--- src/rtl/bp_pkg.sv ---
// rtl/bp_pkg.sv - shared types and defaults for the branch-predictor update path
package bp_pkg;

  // Security domain of a prediction, shared with the predictor side.
  typedef logic [1:0] domain_t;

  localparam int BP_UPD_DEPTH = 8;
  localparam int BP_IDX_W     = 32;
  localparam int BP_TARG_W    = 32;

  typedef struct packed {
    logic [BP_IDX_W-1:0]  idx;
    logic                 taken;
    logic [BP_TARG_W-1:0] targ;
    domain_t              domain;
  } bp_entry_t;

endpackage

--- src/rtl/bp_update_ctrl_if.sv ---
// rtl/bp_update_ctrl_if.sv - prediction/resolve/training bundle for bp_update_ctrl
// Optional stats outputs present when BP_UPD_STATS_EN is defined.
interface bp_update_ctrl_if #(
  parameter int DEPTH  = bp_pkg::BP_UPD_DEPTH,
  parameter int IDX_W  = bp_pkg::BP_IDX_W,
  parameter int TARG_W = bp_pkg::BP_TARG_W
);
  import bp_pkg::*;

  localparam int CNT_W = $clog2(DEPTH) + 1;

  logic              pred_valid_i;
  logic              pred_ready_o;
  logic [IDX_W-1:0]  pred_idx_i;
  logic              pred_taken_i;
  logic [TARG_W-1:0] pred_targ_i;
  domain_t           pred_domain_i;
  logic              res_valid_i;
  logic              res_taken_i;
  logic [TARG_W-1:0] res_targ_i;
  logic              flush_i;
  logic              update_en_o;
  logic [IDX_W-1:0]  idx_o;
  logic              br_result_o;
  logic              correct_o;
  domain_t           domain_o;
  logic [TARG_W-1:0] targ_o;
  logic [CNT_W-1:0]  count_o;
  logic              err_o;
`ifdef BP_UPD_STATS_EN
  logic [31:0]       retired_cnt_o;
  logic [31:0]       mispred_cnt_o;
`endif

  modport master (
    output pred_valid_i, pred_idx_i, pred_taken_i, pred_targ_i, pred_domain_i,
    output res_valid_i, res_taken_i, res_targ_i, flush_i,
    input  pred_ready_o, update_en_o, idx_o, br_result_o, correct_o, domain_o,
    input  targ_o, count_o, err_o
`ifdef BP_UPD_STATS_EN
    , input retired_cnt_o, mispred_cnt_o
`endif
  );

  modport slave (
    input  pred_valid_i, pred_idx_i, pred_taken_i, pred_targ_i, pred_domain_i,
    input  res_valid_i, res_taken_i, res_targ_i, flush_i,
    output pred_ready_o, update_en_o, idx_o, br_result_o, correct_o, domain_o,
    output targ_o, count_o, err_o
`ifdef BP_UPD_STATS_EN
    , output retired_cnt_o, mispred_cnt_o
`endif
  );

endinterface

--- src/rtl/bp_inflight_fifo.sv ---
// rtl/bp_inflight_fifo.sv - in-order storage of in-flight branches with flush
module bp_inflight_fifo #(
  parameter int DEPTH = 8,
  parameter int WIDTH = 8
) (
  input  logic                   clk_i,
  input  logic                   rst_ni,
  input  logic                   push_i,
  input  logic                   pop_i,
  input  logic                   flush_i,
  input  logic [WIDTH-1:0]       wdata_i,
  output logic [WIDTH-1:0]       rdata_o,
  output logic [$clog2(DEPTH):0] count_o,
  output logic                   full_o,
  output logic                   empty_o
);

  localparam int PTR_W = $clog2(DEPTH);
  localparam int CNT_W = PTR_W + 1;

  logic [WIDTH-1:0] mem_q [DEPTH];
  logic [PTR_W-1:0] wr_ptr_q, wr_ptr_d;
  logic [PTR_W-1:0] rd_ptr_q, rd_ptr_d;
  logic [CNT_W-1:0] count_q, count_d;
  logic             push_ok, pop_ok;

  // Readiness is a function of occupancy only, so a same-cycle pop never frees a slot for a push.
  assign full_o  = (count_q == CNT_W'(DEPTH));
  assign empty_o = (count_q == '0);
  assign push_ok = push_i && !full_o && !flush_i;
  assign pop_ok  = pop_i && !empty_o;

  always_comb begin
    wr_ptr_d = wr_ptr_q;
    rd_ptr_d = rd_ptr_q;
    count_d  = count_q;
    if (flush_i) begin
      wr_ptr_d = '0;
      rd_ptr_d = '0;
      count_d  = '0;
    end else begin
      if (push_ok) wr_ptr_d = wr_ptr_q + PTR_W'(1);
      if (pop_ok)  rd_ptr_d = rd_ptr_q + PTR_W'(1);
      case ({push_ok, pop_ok})
        2'b10:   count_d = count_q + CNT_W'(1);
        2'b01:   count_d = count_q - CNT_W'(1);
        default: count_d = count_q;
      endcase
    end
  end

  always_ff @(posedge clk_i or negedge rst_ni) begin
    if (!rst_ni) begin
      wr_ptr_q <= '0;
      rd_ptr_q <= '0;
      count_q  <= '0;
    end else begin
      wr_ptr_q <= wr_ptr_d;
      rd_ptr_q <= rd_ptr_d;
      count_q  <= count_d;
    end
  end

  always_ff @(posedge clk_i) begin
    if (push_ok) mem_q[wr_ptr_q] <= wdata_i;
  end

  assign rdata_o = mem_q[rd_ptr_q];
  assign count_o = count_q;

endmodule

--- src/rtl/bp_update_ctrl.sv ---
// rtl/bp_update_ctrl.sv - retires resolved branches in order and drives predictor training
// Retired/mispredict counters present when BP_UPD_STATS_EN is defined.
module bp_update_ctrl
  import bp_pkg::*;
#(
  parameter int DEPTH  = BP_UPD_DEPTH,
  parameter int IDX_W  = BP_IDX_W,
  parameter int TARG_W = BP_TARG_W
) (
  input  logic            clk_i,
  input  logic            rst_ni,
  bp_update_ctrl_if.slave bus
);

  localparam int CNT_W = $clog2(DEPTH) + 1;

  typedef struct packed {
    logic [IDX_W-1:0]  idx;
    logic              taken;
    logic [TARG_W-1:0] targ;
    domain_t           domain;
  } entry_t;

  entry_t           wr_entry, head;
  logic             fifo_full, fifo_empty;
  logic [CNT_W-1:0] fifo_count;
  logic             fire, correct;

  logic              update_en_q, update_en_d;
  logic [IDX_W-1:0]  idx_q, idx_d;
  logic              br_result_q, br_result_d;
  logic              correct_q, correct_d;
  domain_t           domain_q, domain_d;
  logic [TARG_W-1:0] targ_q, targ_d;
  logic              err_q, err_d;

  assign wr_entry = '{idx: bus.pred_idx_i, taken: bus.pred_taken_i,
                      targ: bus.pred_targ_i, domain: bus.pred_domain_i};

  bp_inflight_fifo #(
    .DEPTH (DEPTH),
    .WIDTH ($bits(entry_t))
  ) u_fifo (
    .clk_i   (clk_i),
    .rst_ni  (rst_ni),
    .push_i  (bus.pred_valid_i),
    .pop_i   (bus.res_valid_i),
    .flush_i (bus.flush_i),
    .wdata_i (wr_entry),
    .rdata_o (head),
    .count_o (fifo_count),
    .full_o  (fifo_full),
    .empty_o (fifo_empty)
  );

  // Target only matters for a taken branch; a not-taken match is correct whatever the targets.
  assign fire    = bus.res_valid_i && !fifo_empty;
  assign correct = (head.taken == bus.res_taken_i) &&
                   (!bus.res_taken_i || (head.targ == bus.res_targ_i));

  always_comb begin
    update_en_d = fire;
    idx_d       = idx_q;
    br_result_d = br_result_q;
    correct_d   = correct_q;
    domain_d    = domain_q;
    targ_d      = targ_q;
    err_d       = err_q | (bus.res_valid_i & fifo_empty);
    if (fire) begin
      idx_d       = head.idx;
      br_result_d = bus.res_taken_i;
      correct_d   = correct;
      domain_d    = head.domain;
      targ_d      = bus.res_targ_i;
    end
  end

  always_ff @(posedge clk_i or negedge rst_ni) begin
    if (!rst_ni) begin
      update_en_q <= 1'b0;
      idx_q       <= '0;
      br_result_q <= 1'b0;
      correct_q   <= 1'b0;
      domain_q    <= '0;
      targ_q      <= '0;
      err_q       <= 1'b0;
    end else begin
      update_en_q <= update_en_d;
      idx_q       <= idx_d;
      br_result_q <= br_result_d;
      correct_q   <= correct_d;
      domain_q    <= domain_d;
      targ_q      <= targ_d;
      err_q       <= err_d;
    end
  end

  assign bus.pred_ready_o = !fifo_full;
  assign bus.update_en_o  = update_en_q;
  assign bus.idx_o        = idx_q;
  assign bus.br_result_o  = br_result_q;
  assign bus.correct_o    = correct_q;
  assign bus.domain_o     = domain_q;
  assign bus.targ_o       = targ_q;
  assign bus.count_o      = fifo_count;
  assign bus.err_o        = err_q;

`ifdef BP_UPD_STATS_EN
  logic [31:0] retired_cnt_q, retired_cnt_d;
  logic [31:0] mispred_cnt_q, mispred_cnt_d;

  // Counted off the registered strobe so the stats agree exactly with what the predictor saw.
  always_comb begin
    retired_cnt_d = retired_cnt_q;
    mispred_cnt_d = mispred_cnt_q;
    if (update_en_q && (retired_cnt_q != 32'hFFFF_FFFF)) retired_cnt_d = retired_cnt_q + 32'd1;
    if (update_en_q && !correct_q && (mispred_cnt_q != 32'hFFFF_FFFF))
      mispred_cnt_d = mispred_cnt_q + 32'd1;
  end

  always_ff @(posedge clk_i or negedge rst_ni) begin
    if (!rst_ni) begin
      retired_cnt_q <= '0;
      mispred_cnt_q <= '0;
    end else begin
      retired_cnt_q <= retired_cnt_d;
      mispred_cnt_q <= mispred_cnt_d;
    end
  end

  assign bus.retired_cnt_o = retired_cnt_q;
  assign bus.mispred_cnt_o = mispred_cnt_q;
`endif

endmodule

--- src/flat_wrapper.sv ---
// flat-port wrapper written by rule: the top's interface ports become plain ports
module bp_update_ctrl_flat import bp_pkg::*;
#(
  parameter int DEPTH  = BP_UPD_DEPTH,
  parameter int IDX_W  = BP_IDX_W,
  parameter int TARG_W = BP_TARG_W
)
  (clk_i, rst_ni, bus_pred_valid_i, bus_pred_idx_i, bus_pred_taken_i, bus_pred_targ_i, bus_pred_domain_i, bus_res_valid_i, bus_res_taken_i, bus_res_targ_i, bus_flush_i, bus_pred_ready_o, bus_update_en_o, bus_idx_o, bus_br_result_o, bus_correct_o, bus_domain_o, bus_targ_o, bus_count_o, bus_err_o);
  bp_update_ctrl_if #(.DEPTH(DEPTH), .IDX_W(IDX_W), .TARG_W(TARG_W)) bus_i ();
  input  logic clk_i;
  input  logic rst_ni;
  input wire logic [$bits(bus_i.pred_valid_i)-1:0] bus_pred_valid_i;
  input wire logic [$bits(bus_i.pred_idx_i)-1:0] bus_pred_idx_i;
  input wire logic [$bits(bus_i.pred_taken_i)-1:0] bus_pred_taken_i;
  input wire logic [$bits(bus_i.pred_targ_i)-1:0] bus_pred_targ_i;
  input wire logic [$bits(bus_i.pred_domain_i)-1:0] bus_pred_domain_i;
  input wire logic [$bits(bus_i.res_valid_i)-1:0] bus_res_valid_i;
  input wire logic [$bits(bus_i.res_taken_i)-1:0] bus_res_taken_i;
  input wire logic [$bits(bus_i.res_targ_i)-1:0] bus_res_targ_i;
  input wire logic [$bits(bus_i.flush_i)-1:0] bus_flush_i;
  output wire logic [$bits(bus_i.pred_ready_o)-1:0] bus_pred_ready_o;
  output wire logic [$bits(bus_i.update_en_o)-1:0] bus_update_en_o;
  output wire logic [$bits(bus_i.idx_o)-1:0] bus_idx_o;
  output wire logic [$bits(bus_i.br_result_o)-1:0] bus_br_result_o;
  output wire logic [$bits(bus_i.correct_o)-1:0] bus_correct_o;
  output wire logic [$bits(bus_i.domain_o)-1:0] bus_domain_o;
  output wire logic [$bits(bus_i.targ_o)-1:0] bus_targ_o;
  output wire logic [$bits(bus_i.count_o)-1:0] bus_count_o;
  output wire logic [$bits(bus_i.err_o)-1:0] bus_err_o;
  assign bus_i.pred_valid_i = bus_pred_valid_i;
  assign bus_i.pred_idx_i = bus_pred_idx_i;
  assign bus_i.pred_taken_i = bus_pred_taken_i;
  assign bus_i.pred_targ_i = bus_pred_targ_i;
  assign bus_i.pred_domain_i = bus_pred_domain_i;
  assign bus_i.res_valid_i = bus_res_valid_i;
  assign bus_i.res_taken_i = bus_res_taken_i;
  assign bus_i.res_targ_i = bus_res_targ_i;
  assign bus_i.flush_i = bus_flush_i;
  assign bus_pred_ready_o = bus_i.pred_ready_o;
  assign bus_update_en_o = bus_i.update_en_o;
  assign bus_idx_o = bus_i.idx_o;
  assign bus_br_result_o = bus_i.br_result_o;
  assign bus_correct_o = bus_i.correct_o;
  assign bus_domain_o = bus_i.domain_o;
  assign bus_targ_o = bus_i.targ_o;
  assign bus_count_o = bus_i.count_o;
  assign bus_err_o = bus_i.err_o;
  bp_update_ctrl #(.DEPTH(DEPTH), .IDX_W(IDX_W), .TARG_W(TARG_W)) u_core (.clk_i(clk_i), .rst_ni(rst_ni), .bus(bus_i));
endmodule
--- config.mk ---
export PLATFORM = ihp-sg13g2
export DESIGN_NAME = bp_update_ctrl_flat
export DESIGN_NICKNAME = d
export VERILOG_FILES = /design/src/rtl/bp_pkg.sv /design/src/rtl/bp_update_ctrl_if.sv /design/src/rtl/bp_inflight_fifo.sv /design/src/rtl/bp_update_ctrl.sv /design/src/flat_wrapper.sv
export SDC_FILE = /design/constraint.sdc
export NUM_CORES = 1
export LEC_CHECK = 0
export ABC_AREA = 0
export BUFFER_PORTS_ARGS = -buffer_cell sg13g2_buf_2
export CORE_MARGIN = 22
export CORE_UTILIZATION = 45
export CTS_BUF_LIST = sg13g2_buf_16
export CTS_CLUSTER_DIAMETER = 200
export DETAILED_ROUTE_END_ITERATION = 16
export MAX_ROUTING_LAYER = Metal4
export PLACE_DENSITY = 0.71
export SLEW_MARGIN = 20
export SYNTH_ARGS = -nofsm -noshare
export SYNTH_HDL_FRONTEND = slang
export SYNTH_SLANG_ARGS = --single-unit
--- constraint.sdc ---
create_clock -name clk_i -period 3.36 [get_ports clk_i]
set_clock_uncertainty 0.1 [all_clocks]
set_input_delay 0.336 -clock clk_i [delete_from_list [all_inputs] [get_ports clk_i]]
set_output_delay 0.336 -clock clk_i [all_outputs]
set_load 0.03 [all_outputs]
==> summary.md, run 1 <==
| Metric | Value |
|---|---|
| Status | `finished with violations` |
| Failing checks | `fanout limit` |
| Filler cell count | `between 5000 and 6000` |
| Largest vdd supply drop | `~4 mV` |
| Clock slew at the register clock pins of the worst setup and hold paths | `~0.03 ns` |
| Overall die area | `roughly 150000 µm²` |
| Clock Sink Count | `between 600 and 700` |
| Top cell types by occurrence after synthesis | `616 x dfrbpq_1, 601 x mux2_1, 134 x mux4_1` |
| Hold Buf Count CTS | `0` |
| Share of final-layout standard cells stronger than drive strength 1 | `a little under an eighth` |
| Timing-limited maximum frequency | `roughly 430 MHz` |
| #FFs+latches synth | `slightly above 600` |
| Number of max-slew violations in the final report | `0` |
| Number of distinct library cells after synthesis | `33` |
| Routed wire per std cell | `approximately 36 µm` |
| Syn. warnings | `1` |
| Metal2 Wirelength | `between 40000 and 50000 µm` |
| Transition time at the pin with the least slew margin | `just under 0.5 ns` |
| Startpoint type of the worst setup path | `register` |
| Pins over their fanout limit | `1` |
| Synth top area cells | `dfrbpq_1 59%, mux2_1 21%, mux4_1 9.9%` |
| Final Cycle Share | `roughly 70%` |
| Part of the power in combinational logic | `between 10 and 15%` |
| Starting Density | `45.3%` |
| Tap cells | `0` |
| Slack of the critical path | `roughly 1.0 ns` |
| Number of buffers inserted during clock tree synthesis | `between 90 and 100` |
| Avg Vias per Cell | `between 6 and 7` |
| Hold crit path type | `in -> reg` |
| Fraction of power spent switching nets | `between 10% and 20%` |
| Die Wd | `around 380 µm` |
| Count of port buffers added during placement | `around 180` |
| Path type of the worst setup path | `reg -> reg` |
| Static Leak | `about 3800 nW` |
| Crit path required time | `between 3 and 4 ns` |
| Total overflow reported by the global router | `0` |
| Number of nets with antenna violations after routing | `0` |
| Antenna diodes | `0` |
| H-tree level count | `4` |
| Number of cells traversed by the worst hold path | `2` |
| Design internal power | `between 15 and 20 mW` |
| Die Height | `between 300 and 400 µm` |
| Vias in the first global route | `roughly 18000` |
| Synth Flop Type | `dfrbpq_1` |
| Largest fanout on the critical path | `8` |
| Switching Power | `roughly 4.2 mW` |
| Worst-Skew Late Latency | `about 0.34 ns` |
| Overall global routing resource usage | `11.3%` |
| Worst Path Arrival | `approximately 2.4 ns` |
| Sequential-to-total area share from yosys stat | `between 50% and 60%` |
| Number of vias in the routed layout | `roughly 16000` |
| TritonCTS clock tree | `built` |
| Total Neg Setup Slack | `0 ns` |
| Area growth syn-to-layout | `16.6%` |
| Yosys top cell area share | `around three fifths` |
| Number of core rows | `89` |
| Detailed placer's ending HPWL | `69600 µm` |
| Combined area of all synthesized cells | `between 50000 and 60000 µm²` |
| Worst setup timing slack at the placement stage | `1.02 ns` |
| Average instance area after synthesis | `28.6 µm²` |
| Final-report setup violation count | `0` |
| Relative max-transition margin | `between 80 and 90%` |
| Detail Route Metal4 WL | `around 1400 µm` |
| Number of iterations in the first detailed-routing pass | `4` |
| Part of the total power dissipated in the clock network | `between 20 and 30%` |
| Cell Pwr Density | `approximately 370 nW/µm²` |
| Min cycle time layout | `roughly 2.3 ns` |
| Remaining design rule violation count | `0` |
| Most frequent cell after synthesis | `dfrbpq_1` |
| Amount of wire on Metal3 after detailed routing | `about 42000 µm` |
| Final wirelength | `92400 µm` |
| CTS root buffer | `buf_16` |
| Iteration-0 DRC count of the detailed router | `between 600 and 700` |
| Buffers inserted during post-CTS setup optimization | `0` |
| Leading area contributor after synthesis | `dfrbpq_1` |
| Layout Nets | `~2700` |
| I/O pin count | `180` |
| RSZ-0062 raised after global routing | `no` |
| Core box area | `around 110000 µm²` |
| Weighted congestion reported at the end of routability-driven placement | `around 0.65` |
| Gate count after technology mapping | `around 1800` |
| Final Hold Vio Count | `0` |
| Global-route wire length before repair | `between 100000 and 150000 µm` |
| Quantity of gates resized following cts | `0` |
| Number of antenna violations at the first check in global routing | `0` |
| Sort of element at the end of the critical path | `register` |
| Power share of the sequential group | `a little under three fifths` |
| Length in cells of the worst reg-to-reg path | `9` |
| Maximum buffer depth of the clock tree | `3` |
| Max-cap viol count | `0` |
| Pin count of the biggest net entering global routing | `17` |
==> power groups by stage <==
stage / logic, mW / registers (mW) / clock network, mW
after floorplan: 2.14 / 12.7 / 0
after global placement: 3.22 / 12.5 / 0
after detailed placement: 3.26 / 12.5 / 0
after CTS: 3.28 / 12.5 / 6.42
after global routing: 3.51 / 12.6 / 6.67
final: 3.24 / 12.4 / 6.36
==> critical path: stages, from the launching register on <==
cell and delay [ns]:
dfrbpq_1 0.28, buf_2 0.23, buf_2 0.18, buf_2 0.20
buf_1 0.27, buf_1 0.37, mux4_1 0.31, nor2b_1 0.08
a21oi_1 0.08, o21ai_1 0.07
==> cell families after synthesis <==
logic type | after synthesis | synth area share [%]
AO/OA/AOI/OAI | 78 | 1.39
XOR/XNOR | 41 | 1.16
buffers and inverters | 201 | 5.39
flip-flops | 616 | 58.7
multiplexers | 737 | 31.2
other | 1 | 0.0141
AND/OR/NAND/NOR | 122 | 2.13
==> layout make-up <==
| cell class | instances | area [µm²] | share of cell area [%] |
|---|---|---|---|
| Clock buffer | 97 | 4400 | 7.34 |
| Timing Repair Buffer | 362 | 2980 | 4.98 |
| Tie cell | 536 | 3890 | 6.49 |
| Sequential cell | 616 | 30200 | 50.4 |
| Multi-Input combinational cell | 978 | 18500 | 30.8 |
| Inverter | 3 | 18.1 | 0.0303 |
==> cell usage in the layout (no fill, tap or decap), types with 3 or more instances in the layout <==
master and count:
nor2_1 10, nand2_1 40, xnor2_1 36, nand4_1 8, xor2_1 5, buf_16 97
nor3_1 3, buf_1 171, mux4_1 134, a21oi_1 37, nor2b_1 38, nand3_1 3
o21ai_1 39, mux2_1 601, buf_2 189, tiehi 536, and3_1 3, and2_1 4
dfrbpq_1 616, nor3_2 3
==> through the flow <==
stage               cell area (µm²)  power (mW)  std cells  util, %  hold WS (ns)
floorplan                     55300        14.8       2331        -         0.199
global route                  59900        22.7       2592     52.8       0.00187
detailed placement            55500        15.8       2495     48.9         0.178
finish                        59900        22.0       2592     52.8        0.0899
global placement              55500        15.7       2495     48.9         0.172
CTS                           59900        22.2       2592     52.8        0.0275
==> registers in the layout, summed over array words and instances, names as in the netlist <==
signal,cells
u_core.bus.domain_o,2
u_core.bus.err_o,1
u_core.u_fifo.rd_ptr_q,3
u_core.u_fifo.count_o,4
u_core.u_fifo.wr_ptr_q,3
u_core.bus.correct_o,1
u_core.bus.targ_o,32
u_core.bus.br_result_o,1
u_core.bus.idx_o,32
u_core.u_fifo.mem_q,536
u_core.bus.update_en_o,1
==> metal layers <==
layer / share of wire, % / GRT usage (%)
Metal5: 0 / -
Metal4: 1.5 / 0.181
Metal3: 45 / 13.4
Metal2: 53 / 19.7
==> final timing paths <==
path | start | endpoint | slack [ns]
worst min register to register | u_core.bus.err_o | u_core.bus.err_o | 0.18
worst max-delay path | u_core.u_fifo.rd_ptr_q[2] | u_core.bus.idx_o[24] | 1.04
max in group asynchronous | rst_ni | u_core.bus.targ_o[24] | 2.17
min in group asynchronous | rst_ni | u_core.bus.idx_o[9] | 0.31
worst max register to register | u_core.u_fifo.rd_ptr_q[2] | u_core.bus.idx_o[24] | 1.04
worst min-delay path | bus_flush_i | u_core.u_fifo.rd_ptr_q[0] | 0.09
(Power assumes the default switching activity.)
==> inputs of run 2 (changes only) <==
==> constraint.sdc (replaced) <==
create_clock -name clk_i -period 2.3 [get_ports clk_i]
set_clock_uncertainty 0.1 [all_clocks]
set_input_delay 0.23 -clock clk_i [delete_from_list [all_inputs] [get_ports clk_i]]
set_output_delay 0.23 -clock clk_i [all_outputs]
set_load 0.03 [all_outputs]
==> run 2 against run 1 <==
Against the previous run:
- the flow still finishes with violations (fanout limit)
- critical path depth did not move
- cell area rose by 2.8%
- via count rose by 2.3%
- critical endpoint is now u_core.bus.correct_o
- largest cell class unchanged
- largest power group unchanged
- highest routed layer unchanged
==> summary.md, run 2 (same netlist as run 1, synthesis figures left out) <==
| Metric | Value |
|---|---|
| Status | `finished with violations` |
| Failing checks | `fanout limit` |
| Crit path buffers/inverters | `2 (-3)` |
| Routed wire per std cell | `34.7 µm (-2.6%)` |
| Pins over their fanout limit | `1 (unchanged)` |
| Number of vias in the routed layout | `15930 (+2.3%)` |
| Amount of wire on Metal3 after detailed routing | `41500 µm (-0.78%)` |
| Weighted congestion reported at the end of routability-driven placement | `0.647 (-0.55%)` |
| Core box area | `114000 µm² (unchanged)` |
| Overall global routing resource usage | `11.3% (+0.043 points)` |
| Top register by number of flip-flops | `u_core.u_fifo.mem_q` |
| Min cycle time layout | `1.99 ns (-0.324 ns)` |
| Die Wd | `382 µm (unchanged)` |
| Utilization after layout | `54.2% (+1.5 points)` |
| Worst setup timing slack at the placement stage | `0.346 ns (-0.677 ns)` |
| Total Neg Setup Slack | `0 ns (unchanged)` |
| Pin count of the biggest net entering global routing | `17 (unchanged)` |
| Minimum hold slack | `0.0516 ns (-0.0383 ns)` |
| Detailed placer's ending HPWL | `69500 µm (about the same)` |
| Overall die area | `146000 µm² (unchanged)` |
| Total overflow reported by the global router | `0 (unchanged)` |
| Final-report setup violation count | `0 (unchanged)` |
| Final Cycle Share | `86.6% (+18 points)` |
| Final wirelength | `93400 µm (+1.1%)` |
| Leading cell types in the layout, fill and taps excluded | `616 x dfrbpq_1, 601 x mux2_1, 536 x tiehi, 225 x buf_2, 139 x buf_1` |
| Layout Cells excl Fill | `2689 (+3.7%)` |
| RSZ-0062 raised after global routing | `no` |
| Area of placed instances | `55900 µm² (+0.67%)` |
| Clock slew at the register clock pins of the worst setup and hold paths | `0.02 ns (about the same)` |
| Relative max-transition margin | `83.8% (+3.4 points)` |
| Largest fanout on the critical path | `6 (-2)` |
| Filler cell count | `5591 (-1.7%)` |
| I/O pin count | `180 (unchanged)` |
| Most frequent standard cell in the layout excluding fill and tap cells | `dfrbpq_1` |
| Maximum buffer depth of the clock tree | `3 (unchanged)` |
| Worst path slowest cell | `buf_1` |
| Number of max-slew violations in the final report | `0 (unchanged)` |
| Number of core rows | `89 (unchanged)` |
| Sort of element at the end of the critical path | `register` |
| Share of final-layout standard cells stronger than drive strength 1 | `12.9% (+1.4 points)` |
| Transition time at the pin with the least slew margin | `0.405 ns (-0.0848 ns)` |
| Iteration-0 DRC count of the detailed router | `636 (+2.6%)` |
| Final Power | `32.3 mW (+47%)` |
| Path type of the worst setup path | `reg -> reg` |
| Final standard cell area without fillers | `61600 µm² (+2.8%)` |
| Worst Path Arrival | `2.09 ns (-0.33 ns)` |
| Top cell by count, worst path | `buf_1` |
| Metal2 Wirelength | `51200 µm (+4.1%)` |
| Ordered list of cells on the worst path | `buf_1 > buf_1 > mux4_1 > mux2_1 > xnor2_1 > nand4_1 > nor4_2 > nand2_1 > o21ai_1` |
| Tap cells | `0 (unchanged)` |
| Global-route wire length before repair | `140000 µm (+0.52%)` |
| H-tree level count | `4 (unchanged)` |
| Count of port buffers added during placement | `179 (unchanged)` |
| # placed instances | `2513 (+0.72%)` |
| Crit path largest cell delay | `0.28 ns (-0.09 ns)` |
| Crit path required time | `2.40 ns (-1.06 ns)` |
| Remaining design rule violation count | `0 (unchanged)` |
| Die Height | `382 µm (unchanged)` |
| Register-to-register path setup slack | `0.31 ns (-0.74 ns)` |
| Max-cap viol count | `0 (unchanged)` |
| Avg Vias per Cell | `5.92 (-1.4%)` |
| Final Hold Vio Count | `0 (unchanged)` |
| Layout Nets | `2793 (+3.6%)` |
| Kind of cell with the highest combined delay on the critical path | `buffers and inverters` |
| Number of nets with antenna violations after routing | `0 (unchanged)` |
| CTS root buffer | `buf_16` |
| Antenna diodes | `0 (unchanged)` |
| Vias in the first global route | `17965 (+1.7%)` |
| Hold crit path type | `in -> reg` |
| Starting Density | `45.3% (unchanged)` |
| Number of flip-flops under the largest register name | `536 (unchanged)` |
| Number of iterations in the first detailed-routing pass | `4 (unchanged)` |
| Static Leak | `3730 nW (-1.8%)` |
| Clock Sink Count | `616 (unchanged)` |
| Timing-limited maximum frequency | `502 MHz (+16%)` |
| TritonCTS clock tree | `built` |
| Worst-Skew Late Latency | `0.34 ns (about the same)` |
| Number of buffers inserted during clock tree synthesis | `94 (unchanged)` |
| Slack of the critical path | `0.307 ns (-0.736 ns)` |
| Cell Pwr Density | `525 nW/µm² (+43%)` |
| Highest layer used for signal routing | `Metal4` |
| Startpoint type of the worst setup path | `register` |
| Area growth syn-to-layout | `19.8%` |
| Number of antenna violations at the first check in global routing | `0 (unchanged)` |
| Largest vdd supply drop | `8.03 mV (+100%)` |
| Detail Route Metal4 WL | `719 µm (-50%)` |
==> run 2: cell types whose count changed in the layout (fill, tap and decap cells not counted) <==
cell	delta
buf_4	+6
buf_1	-32
buf_8	+8
dlygate4sd3_1	+79
buf_2	+36
==> run 2: per-layer routing <==
metal	vias to the layer above	track usage, %
Metal1	8392	-
Metal2	7430	20.0
Metal3	108	13.4
Metal4	0	0.0775
Metal5	-	-
==> run 2: cell type report <==
cell class	count	area, µm²	share of cell area [%]
clock buffer	97	4400	7.14
inverter	3	18.1	0.0295
sequential	616	30200	49.0
timing repair buffer	459	4640	7.54
tie	536	3890	6.32
multi-input combinational	978	18500	30.0
==> run 2: path summary, 6_finish.rpt <==
kind / startpoint / endpoint / cells past startpoint
setup / recovery: u_core.u_fifo.rd_ptr_q[2] / u_core.bus.correct_o / 9
hold reg to reg: u_core.bus.idx_o[29] / u_core.bus.idx_o[29] / 2
max in group asynchronous: rst_ni / u_core.bus.domain_o[0] / 3
min in group asynchronous: rst_ni / u_core.bus.targ_o[8] / 1
hold / removal: bus_pred_targ_i[18] / u_core.u_fifo.mem_q[7][20] / 2
setup reg to reg: u_core.u_fifo.rd_ptr_q[2] / u_core.bus.correct_o / 9
==> run 2: worst register-to-register path, stage delays in order, from the launching register on <==
cell,delay (ns)
dfrbpq_1,0.21
buf_1,0.28
buf_1,0.27
mux4_1,0.29
mux2_1,0.16
xnor2_1,0.09
nand4_1,0.16
nor4_2,0.13
nand2_1,0.08
o21ai_1,0.09
==> run 2: repair_timing <==
item,CTS,global route
setup buffers,0,0
hold buffers,60,19
gates resized for setup,0,0
hold endpoints to repair,140,100
==> run 2: power by group <==
| group | internal (mW) | total, mW | switching (mW) |
|---|---|---|---|
| Combinational | 2.63 | 4.86 | 2.23 |
| Clock | 6.12 | 9.27 | 3.14 |
| Sequential | 17.4 | 18.2 | 0.797 |
